File: src/rtl/mod_mul_seq_if.sv
`default_nettype none
// ============================================================================
// Module   : mod_mul_seq_if
// Brief    : Operand/result handshake bundle for the sequential modular multiplier.
// Revision : 1.0
// ============================================================================
interface mod_mul_seq_if #(
  parameter int BITWIDTH = 8
);
  logic                iValid;
  logic                oReady;
  logic [BITWIDTH-1:0] iA;
  logic [BITWIDTH-1:0] iB;
  logic [BITWIDTH-1:0] iQ;
  logic                oValid;
  logic                iReady;
  logic [BITWIDTH-1:0] oData;

  modport master (
    output iValid, iA, iB, iQ, iReady,
    input  oReady, oValid, oData
  );

  modport slave (
    input  iValid, iA, iB, iQ, iReady,
    output oReady, oValid, oData
  );
endinterface
`default_nettype wire

File: src/rtl/mod_mul_seq.sv
`default_nettype none
// ============================================================================
// Module   : mod_mul_seq
// Brief    : (iA * iB) mod iQ by MSB-first interleaved double-and-add, one bit/cycle.
// Revision : 1.0
// ============================================================================
module mod_mul_seq #(
  parameter int BITWIDTH = 8
) (
  input  logic          iClk,
  input  logic          iRstN,
  input  logic          iEn,
  input  logic          iClr,
  mod_mul_seq_if.slave  bus
);

  localparam int CNT_W = (BITWIDTH > 1) ? $clog2(BITWIDTH) : 1;

  localparam logic [1:0]       c_idle     = 2'd0;
  localparam logic [1:0]       c_run      = 2'd1;
  localparam logic [1:0]       c_done     = 2'd2;
  localparam logic [CNT_W-1:0] c_cnt_last = CNT_W'(BITWIDTH - 1);
  localparam logic [CNT_W-1:0] c_cnt_one  = CNT_W'(1);

  logic [1:0]          state_q, state_d;
  logic [BITWIDTH-1:0] a_q, a_d;
  logic [BITWIDTH-1:0] b_q, b_d;
  logic [BITWIDTH-1:0] q_q, q_d;
  logic [BITWIDTH-1:0] acc_q, acc_d;
  logic [CNT_W-1:0]    cnt_q, cnt_d;

  logic [BITWIDTH:0]   w_dbl;
  logic [BITWIDTH-1:0] w_dbl_red;
  logic [BITWIDTH:0]   w_sum;
  logic [BITWIDTH-1:0] w_acc_next;
  logic [BITWIDTH:0]   w_q_ext;

  // Both reductions subtract on the low BITWIDTH bits only: the true result is
  // below rQ, so the wrap-around of the narrow subtraction is exact.
  always_comb begin
    w_q_ext    = {1'b0, q_q};
    w_dbl      = {acc_q, 1'b0};
    w_dbl_red  = (w_dbl >= w_q_ext) ? (w_dbl[BITWIDTH-1:0] - q_q) : w_dbl[BITWIDTH-1:0];
    w_sum      = {1'b0, w_dbl_red} + {1'b0, (b_q[cnt_q] ? a_q : {BITWIDTH{1'b0}})};
    w_acc_next = (w_sum >= w_q_ext) ? (w_sum[BITWIDTH-1:0] - q_q) : w_sum[BITWIDTH-1:0];
  end

  always_ff @(posedge iClk) begin
    if (!iRstN) begin
      state_q <= c_idle;
      a_q     <= '0;
      b_q     <= '0;
      q_q     <= '0;
      acc_q   <= '0;
      cnt_q   <= '0;
    end else begin
      state_q <= state_d;
      a_q     <= a_d;
      b_q     <= b_d;
      q_q     <= q_d;
      acc_q   <= acc_d;
      cnt_q   <= cnt_d;
    end
  end

  always_comb begin
    state_d = state_q;
    a_d     = a_q;
    b_d     = b_q;
    q_d     = q_q;
    acc_d   = acc_q;
    cnt_d   = cnt_q;
    if (iClr) begin
      state_d = c_idle;
      acc_d   = '0;
      cnt_d   = '0;
    end else if (iEn) begin
      case (state_q)
        c_idle: begin
          if (bus.iValid) begin
            a_d     = bus.iA;
            b_d     = bus.iB;
            q_d     = bus.iQ;
            acc_d   = '0;
            cnt_d   = c_cnt_last;
            state_d = c_run;
          end
        end
        c_run: begin
          acc_d = w_acc_next;
          if (cnt_q == '0) begin
            state_d = c_done;
          end else begin
            cnt_d = cnt_q - c_cnt_one;
          end
        end
        c_done: begin
          if (bus.iReady) begin
            state_d = c_idle;
          end
        end
        default: begin
          state_d = c_idle;
        end
      endcase
    end
  end

  always_comb begin
    bus.oReady = (state_q == c_idle) && iEn;
    bus.oValid = (state_q == c_done);
    bus.oData  = acc_q;
  end

endmodule
`default_nettype wire

File: src/flat_wrapper.sv
// flat-port wrapper written by rule: the top's interface ports become plain ports
module mod_mul_seq_flat 
#(
  parameter int BITWIDTH = 8
)
  (iClk, iRstN, iEn, iClr, bus_iValid, bus_iA, bus_iB, bus_iQ, bus_iReady, bus_oReady, bus_oValid, bus_oData);
  mod_mul_seq_if #(.BITWIDTH(BITWIDTH)) bus_i ();
  input  logic iClk;
  input  logic iRstN;
  input  logic iEn;
  input  logic iClr;
  input wire logic [$bits(bus_i.iValid)-1:0] bus_iValid;
  input wire logic [$bits(bus_i.iA)-1:0] bus_iA;
  input wire logic [$bits(bus_i.iB)-1:0] bus_iB;
  input wire logic [$bits(bus_i.iQ)-1:0] bus_iQ;
  input wire logic [$bits(bus_i.iReady)-1:0] bus_iReady;
  output wire logic [$bits(bus_i.oReady)-1:0] bus_oReady;
  output wire logic [$bits(bus_i.oValid)-1:0] bus_oValid;
  output wire logic [$bits(bus_i.oData)-1:0] bus_oData;
  assign bus_i.iValid = bus_iValid;
  assign bus_i.iA = bus_iA;
  assign bus_i.iB = bus_iB;
  assign bus_i.iQ = bus_iQ;
  assign bus_i.iReady = bus_iReady;
  assign bus_oReady = bus_i.oReady;
  assign bus_oValid = bus_i.oValid;
  assign bus_oData = bus_i.oData;
  mod_mul_seq #(.BITWIDTH(BITWIDTH)) u_core (.iClk(iClk), .iRstN(iRstN), .iEn(iEn), .iClr(iClr), .bus(bus_i));
endmodule
File: config.mk
export PLATFORM = ihp-sg13g2
export DESIGN_NAME = mod_mul_seq_flat
export DESIGN_NICKNAME = d
export VERILOG_FILES = /design/src/rtl/mod_mul_seq_if.sv /design/src/rtl/mod_mul_seq.sv /design/src/flat_wrapper.sv
export SDC_FILE = /design/constraint.sdc
export NUM_CORES = 1
export LEC_CHECK = 0
export ABC_AREA = 1
export BUFFER_PORTS_ARGS = -buffer_cell sg13g2_buf_2
export CORE_MARGIN = 30
export CORE_UTILIZATION = 45
export DETAILED_ROUTE_END_ITERATION = 10
export GPL_TIMING_DRIVEN = 0
export MAX_ROUTING_LAYER = Metal4
export PLACE_DENSITY = 0.65
export REMOVE_ABC_BUFFERS = 1
export SETUP_SLACK_MARGIN = 0.5
export SLEW_MARGIN = 10
export SYNTH_ARGS = -nofsm -noshare
export SYNTH_HDL_FRONTEND = slang
export SYNTH_SLANG_ARGS = --single-unit
File: constraint.sdc
create_clock -name iClk -period 2.1 [get_ports iClk]
set_input_delay 0.315 -clock iClk [delete_from_list [all_inputs] [get_ports iClk]]
set_output_delay 0.315 -clock iClk [all_outputs]
set_load 0.05 [all_outputs]
**Yosys cells after proc, flatten, opt, wreduce, memory -nomap -nowiden**

Index checks and enable logic that the tools add are counted.

- $lt $le $gt $ge: 3
- Bitwise logic cells: 2
- Mux-type cells: 14
- Reductions and logical operators: 9
- Equal/unequal tests: 6
- Add/sub/neg operators: 4

Operators by type and width:

| cell | number |
|---|---|
| $mux 8 | 4 |
| $ge 9x8->1 | 2 |
| $pmux 8 s2 | 1 |
| $sub 8x8->8 | 2 |
| $reduce_and 4->1 | 3 |
| $add 8x8->9 | 1 |
| $mux 2 | 3 |
| $mux 3 | 2 |
| $ne 2x2->1 const B | 3 |
| $pmux 2 s3 | 1 |
| $pmux 3 s2 | 1 |
| $lt 3x4->1 const B | 1 |
| $bmux 1 s3 | 1 |
| $logic_not 3->1 | 1 |
| $reduce_and 3->1 | 1 |
| $sub 3x1->3 const B | 1 |
| $eq 2x1->1 const B | 1 |
| $eq 2x2->1 const B | 1 |
| $logic_not 2->1 | 1 |
| $ne 2x1->1 const B | 1 |
| $not 1->1 | 2 |
| $reduce_bool 2->1 | 1 |
| $reduce_or 2->1 | 1 |
| $logic_and 1x1->1 | 1 |
| $mux 1 | 1 |

- Output and inout bits: 10
- Input port bits: 30
- Logic and storage cells: 44
- Register bits after elaboration: 37

**Longest topological paths before layout**

Gate-level depths: netlist of run 1.

- Depth in word-level cells: 7
- Mapped depth: 34
- Gate-level depth less buffers: 33

**Worst setup path after synthesis of run 1**

OpenSTA, ideal clock, no wires.

- Path type: register -> register
- Start: register u_core.acc_q[0], in the netlist u_core.bus.oData[0]
- End: register u_core.acc_q[0], in the netlist u_core.bus.oData[0]
- Required time: 1.977 ns
- Period minus slack after synthesis: 2.504 ns
- Stages on the path, launching flop included: 32
- Arrival: 2.381 ns
- Library setup time: 0.123 ns
- Setup slack: -0.404 ns
- Path buffers: 1
- Cells stage by stage: dfrbpq_1 xnor2_1 nand2_2 nand2_2 nand3_1 nand2_2 nand2_2 nand2_2 nand2_2 nand2_2 buf_8 nand2b_1 nand2_1 nor2_1 a21oi_1 xor2_1 nor2_1 o21ai_1 nand2_1 nand2_1 nand2_2 nand2_2 nand2_2 nand2_2 nand2_1 nand2_2 nand2_2 nand2_2 nand2_1 nand2_1 nand3_1 a21oi_1

- Longest elaborated chain between the ends: 6

Ends and longest elaborated chain:

| what | RTL line | RTL |
|---|---|---|
| start, declared | mod_mul_seq.sv:29 | `logic [BITWIDTH-1:0] acc_q, acc_d;` |
| start signal, assigned | mod_mul_seq.sv:54 | `acc_q <= '0;` |
| start signal, assigned | mod_mul_seq.sv:61 | `acc_q <= acc_d;` |
| $ge 9x8->1 or $sub 8x8->8 (tied branches) | mod_mul_seq.sv:43 | `w_dbl_red = (w_dbl >= w_q_ext) ? (w_dbl[BITWIDTH-1:0] - q_q) : w_dbl[BITWIDTH-1:0];` |
| $mux 8 * | mod_mul_seq.sv:43 |  |
| $add 8x8->9 * | mod_mul_seq.sv:44 | `w_sum = {1'b0, w_dbl_red} + {1'b0, (b_q[cnt_q] ? a_q : {BITWIDTH{1'b0}})};` |
| $sub 8x8->8 or $ge 9x8->1 (tied branches) | mod_mul_seq.sv:45 | `w_acc_next = (w_sum >= w_q_ext) ? (w_sum[BITWIDTH-1:0] - q_q) : w_sum[BITWIDTH-1:0];` |
| $mux 8 * | mod_mul_seq.sv:45 |  |
| $pmux 8 s2 * | mod_mul_seq.sv:78 | `case (state_q)` |

Every way passes the cells marked *; elsewhere a longest branch is shown, timed or not.
A chain may end at the register's enable or synchronous reset.

**Worst setup path after layout of run 1**

- Start: register u_core.acc_q[0], in the netlist u_core.bus.oData[0]
- End: register u_core.acc_q[3], in the netlist u_core.bus.oData[3]

- Longest elaborated chain between the ends: 6

Ends and longest elaborated chain:

| what | RTL line |
|---|---|
| $sub 8x8->8 or $ge 9x8->1 (tied branches) | mod_mul_seq.sv:43 |
| $mux 8 * | mod_mul_seq.sv:43 |
| $add 8x8->9 * | mod_mul_seq.sv:44 |
| $sub 8x8->8 or $ge 9x8->1 (tied branches) | mod_mul_seq.sv:45 |
| $mux 8 * | mod_mul_seq.sv:45 |
| $pmux 8 s2 * | mod_mul_seq.sv:78 |

Marks and branches as above.

==> results.yml, run 1 <==
cts:
  path_clk_slew_ns: 0.04
  numClockSinks: 37
  clockRootBuffer: "buf_4"
  ctsHoldBuffers: 0
  h-tree-depth: 3
  cts_buffers: 9
  cts_tree: "built"
  clk_latency_ns: 0.23
  clockBufferDepth: 2
sta:
  fin_crit_ns: 3.042
  timing.final.crit_share: 1.449
  setup_violations: 8
  rsz0062_at_grt: "yes"
  tightest_slew_ns: 0.2962
  slew_headroom: 0.8819
  fmax_mhz: 328.7
  slew_viol_final: 0
  fin_ws_ns: -0.9422
  skew_ns: 0.003219
  drv_fanout: 0
  final-hold-violation-count: 0
route:
  drtIter0Drc: 214
  wl_per_cell_um: 20.76
  wirelength_mm: 11.61
  drc_errors: 0
  vias: 2993
  antenna_left: 0
  drt-pass1-iter-count: 4
  viasPerCell: 5.354
power_and_ir_drop:
  p_leak_nw: 303.7
  power.density_nw_per_um2: 325.0
  max-vdd-ir-drop_uv: 5045
die:
  fp-row-count: 27
  tapCellCount: 0
  die_area_um2: 27500
  dieWidth_um: 165.8
  start_util: 0.4698
  core_um2: 10730
  top_level_ports: 40
  die_h_um: 165.8
yosys:
  syn_inst: 408
  syn_avg_cell_area_um2: 12.35
  synth.ff_latch_count: 37
  seq_area_frac_synth: 0.3596
  syn-cell-area_um2: 5040
  ys_types: 27
  ys_warn_count: 1
final_layout:
  layout.cells.non_filler: 559
  drive_gt1_frac: 0.2165
  syn_to_final_growth_pct: 26.78
  antenna_cells: 0
  fillCellCount: 595
  design_area_um2: 6390
  fin_nets: 588
  final_common_cell: "buf_1"
  final_cell_mix: "68 x buf_1, 55 x nand2_1, 53 x inv_1, 49 x a21oi_1, 44 x buf_2"
worst_setup_path:
  crit_path_start_kind: "register"
  slowest_stage: "dfrbpq_2"
  cpMostUsedCell: "buf_1"
  cpPeakStageDelay_ns: 0.20
  critPathKind: "register to register"
  critPathMaxFanout: 4
  cp.required_ns: 2.20
  cp.arrival_ns: 3.14
  cp-end-kind: "register"
job:
  cap_violations: 0
place:
  place.gp.congestion: 0.6038
  dpl_worst_slack_ns: -1.127
  dp.cells: 490
  portBuffers: 39
  dp.final_hpwl_mm: 8.564
  dpl_cell_area_um2: 5681
global_routing:
  grt_pass1_vias: 3006
  antenna_found_initial: 0
  grt_pass1_wl_mm: 18.36
  grt_overflow: 0
  grtUsageTotal: 0.07913
  grt_max_degree: 9
worst_hold_path:
  min_path_type: "input pin to register"
outcome:
  violations: "negative setup slack"
  status: "complete, but fails checks"
area by class of cell:
cell class,instances,area (um2),area share
clock inverter,3,16.33,0.002555
timing repair buffer,115,963.4,0.1508
clock buffer,9,130.6,0.02044
multi-input combinational,305,2887,0.4517
tie,37,268.5,0.04202
sequential,37,1820,0.2848
inverter,53,304.8,0.04770
synth_stat cells:
cell	instances	area [um2]
nand2_2	29	315.7
a21oi_1	52	471.7
nor2_1	30	217.7
nand2b_1	8	72.58
buf_8	1	23.59
inv_1	51	277.6
nor2_2	2	21.77
nor2b_1	5	45.36
nand4_1	1	10.89
buf_4	1	14.52
buf_2	1	9.072
a21oi_2	2	29.03
xor2_1	9	130.6
or2_1	1	9.072
a21o_1	2	25.40
inv_2	1	7.258
nand3_1	36	326.6
xnor2_1	11	159.7
tiehi	1	7.258
nand2_1	67	486.3
nor3_1	3	27.22
nand2b_2	6	87.09
buf_1	9	65.32
o21ai_1	40	362.9
inv_4	1	10.89
nand3b_1	1	12.70
dfrbpq_1	37	1813
flip-flops by register name (all words and copies together), names as in the netlist:
signal,count
u_core.b_q,8
u_core.state_q,2
u_core.q_q,8
u_core.a_q,8
u_core.cnt_q,3
u_core.bus.oData,8
stage by stage:
stage / hold WS, ns / TNS, ns / util / power (mW)
floorplan: 0.2653 / -3.411 / - / 1.422
global placement: 0.2784 / -5.785 / 0.5167 / 1.522
detailed placement: 0.2826 / -8.626 / 0.5295 / 1.555
CTS: 0.2730 / -4.759 / 0.5895 / 2.037
global route: 0.2748 / -7.969 / 0.5956 / 2.185
finish: 0.2877 / -6.002 / 0.5956 / 2.077
routing by layer:
metal	vias to the layer above	track usage	wire (um)
Metal3	117	0.08271	4522
Metal4	0	0.003977	639
Metal2	1268	0.1497	6444
Metal1	1608	-	-
Metal5	-	-	0
path summary, 6_finish.rpt:
check / start / end / slack (ns) / cells after the start
max reg2reg: u_core.bus.oData[0] / u_core.bus.oData[3] / -0.94 / 32
max: u_core.bus.oData[0] / u_core.bus.oData[3] / -0.94 / 32
min reg2reg: u_core.b_q[2] / u_core.b_q[2] / 0.29 / 2
min: bus_iA[2] / u_core.a_q[2] / 0.29 / 3
cells by family (layout without fill, tap and decap cells):
group / Yosys count / after routing / synth area share
other: 1 / 37 / 0.001440
AO/OA/AOI/OAI: 96 / 96 / 0.1764
XOR/XNOR: 20 / 20 / 0.05760
buffers and inverters: 65 / 180 / 0.08099
flip-flops: 37 / 37 / 0.3596
AND/OR/NAND/NOR: 189 / 189 / 0.3240
power breakdown:
group          total (mW)  internal (mW)  switching (mW)
clock               0.332          0.161           0.170
sequential           1.00          0.988          0.0118
combinational       0.746          0.321           0.424
total                2.08           1.47           0.606
worst max-delay path: cells and delay by family (launching register included):
kind / cells / cell delay [ns]
XOR/XNOR: 3 / 0.41
flip-flops: 1 / 0.20
buffers and inverters: 20 / 1.40
AO/OA/AOI/OAI: 4 / 0.46
AND/OR/NAND/NOR: 5 / 0.42
timing repair:
item,in CTS,in global routing
pin swaps,17,14
gates resized for setup,25,14
setup buffers,55,2
setup endpoints to repair,8,13
Note: power is estimated with default switching activity, not from simulation.
==> run 2, diff against run 1 <==
--- a/config.mk
+++ b/config.mk
@@ -12,10 +12,10 @@
 export DETAILED_ROUTE_END_ITERATION = 10
 export GPL_TIMING_DRIVEN = 0
 export MAX_ROUTING_LAYER = Metal4
-export PLACE_DENSITY = 0.65
+export PLACE_DENSITY_LB_ADDON = 0.12
 export REMOVE_ABC_BUFFERS = 1
 export SETUP_SLACK_MARGIN = 0.5
-export SLEW_MARGIN = 10
+export SLEW_MARGIN = 20
 export SYNTH_ARGS = -nofsm -noshare
 export SYNTH_HDL_FRONTEND = slang
 export SYNTH_SLANG_ARGS = --single-unit
==> run 2 against run 1 <==
- the flow still finishes with violations (negative setup slack)
- worst hold slack worse by 0.0035 ns
- die area did not move
- combinational power rose by 6.3%
- clock skew up 0.0021 ns
- clock-buffer cell count did not move
- first-iteration DRC count shrank 37%
- critical path type unchanged
- largest cell class unchanged
==> results.yml, run 2 (synthesized netlist as in run 1, its figures left out) <==
outcome:
  status: "complete, but fails checks"
  violations: "negative setup slack"
place:
  place.gp.congestion: 0.6111
  dpl_cell_area_um2: 5674
  dp.final_hpwl_mm: 8.247
  portBuffers: 39
  dpl_worst_slack_ns: -1.067
route:
  viasPerCell: 5.121
  drtIter0Drc: 134
  wl_metal4_um: 456
  vias: 2924
  metal3_length_mm: 4.762
  antenna_left: 0
  metal2_length_mm: 6.244
  wl_per_cell_um: 20.08
  dr.max_layer_used: "Metal4"
  drc_errors: 0
  drt-pass1-iter-count: 4
  wirelength_mm: 11.46
cts:
  cts_buffers: 9
  clockBufferDepth: 2
  path_clk_slew_ns: 0.05
  ctsHoldBuffers: 0
  numClockSinks: 37
  cts_tree: "built"
  h-tree-depth: 3
  clockRootBuffer: "buf_4"
  clk_latency_ns: 0.23
sta:
  tightest_slew_ns: 0.2664
  rsz0062_at_grt: "yes"
  slew_viol_final: 0
  slew_headroom: 0.8938
  timing.final.crit_share: 1.393
  fin_ws_ns: -0.8245
  hold_ws_ns: 0.2842
  setup_violations: 8
  skew_ns: 0.005315
  drv_fanout: 0
  fmax_mhz: 341.9
  fin_crit_ns: 2.925
  final-hold-violation-count: 0
worst_hold_path:
  min_path_type: "input pin to register"
  whs_path_depth: 3
final_layout:
  final_common_cell: "buf_1"
  fin_util: 0.6026
  final_cell_mix: "79 x buf_1, 54 x nand2_1, 51 x inv_1, 51 x a21oi_1, 45 x buf_2"
  syn_to_final_growth_pct: 28.26
  drive_gt1_frac: 0.2102
  fin_nets: 600
  antenna_cells: 0
  design_area_um2: 6465
worst_setup_path:
  cp.required_ns: 2.20
  cp.arrival_ns: 3.03
  cpPeakStageDelay_ns: 0.22
  cp_top_family: "buffers and inverters"
  crit_path_start_kind: "register"
  crit_cells: 34
  cpMostUsedCell: "buf_1"
  critPathMaxFanout: 5
  slowest_stage: "dfrbpq_2"
  critPathKind: "register to register"
  worst-r2r-cell-count: 34
  worst-path-buf-inv: 20
  cp-end-kind: "register"
die:
  dieWidth_um: 165.8
  fp-row-count: 27
  core_um2: 10730
  die_area_um2: 27500
  tapCellCount: 0
  die_h_um: 165.8
  start_util: 0.4698
  top_level_ports: 40
power_and_ir_drop:
  pwr-share-seq: 0.469
  clkPwrFrac: 0.159
  power.density_nw_per_um2: 329.6
  power_mw: 2.131
  swShare: 0.2904
  p_comb_frac: 0.372
  max-vdd-ir-drop_uv: 8303
  p_leak_nw: 291.0
  p_sw_uw: 618.7
  internal-power_mw: 1.512
global_routing:
  grt_overflow: 0
  grtUsageTotal: 0.07807
  grt_pass1_vias: 2945
  antenna_found_initial: 0
  grt_max_degree: 9
  grt_pass1_wl_mm: 18.14
job:
  cap_violations: 0
run 2: cell types whose count changed in the layout (fill, tap and decap cells not counted):
cell	delta
buf_2	+1
nor2_1	+3
inv_1	-2
a21oi_1	+2
nand2_2	+1
nor2_2	-3
buf_1	+11
nand2_1	-1
a21oi_2	-2
inv_2	+2
run 2: power by group through the flow:
stage                     combinational, mW  clock [mW]  sequential, mW
after floorplan                       0.412           0            1.01
after global placement                0.507           0            1.01
after detailed placement              0.536           0            1.01
after CTS                             0.735       0.354           0.999
after global routing                  0.873       0.382           0.999
final                                 0.793       0.340           0.998
run 2: timing repair:
item,CTS,global route
resized for setup,21,15
pin swaps,14,16
setup buffers,64,6
endpoints found under the hold margin,0,0
setup endpoints to repair,8,13
run 2: layout make-up:
class | count | area, um2
tie cells | 37 | 268.5
multi-input cells | 305 | 2869
repair buffers | 127 | 1052
fillers | 630 | 4264
clock inverters | 3 | 16.33
flip-flops and latches | 37 | 1820
inverters | 53 | 308.4
clock buffers | 9 | 130.6
run 2: metrics by stage:
step	setup TNS, ns	std cells
floorplan	-3.411	432
global placement	-5.877	471
detailed placement	-8.253	489
CTS	-4.482	565
global route	-8.230	571
finish	-6.121	571
run 2: worst paths after layout:
check / startpoint / end / slack (ns)
min reg2reg: u_core.a_q[1] / u_core.a_q[1] / 0.29
max: u_core.bus.oData[0] / u_core.bus.oData[3] / -0.82
min: iRstN / u_core.a_q[6] / 0.28
max reg2reg: u_core.bus.oData[0] / u_core.bus.oData[3] / -0.82
run 2: layer usage:
metal   vias to the layer above  GRT usage
Metal1                     1630          -
Metal2                     1223     0.1440
Metal3                       71    0.08681
Metal4                        0  0.0009545
Metal5                        -          -
run 2: worst min-delay path, stage by stage:
cell     delay, ns
buf_2         0.08
o21ai_1       0.05
a21oi_1       0.03
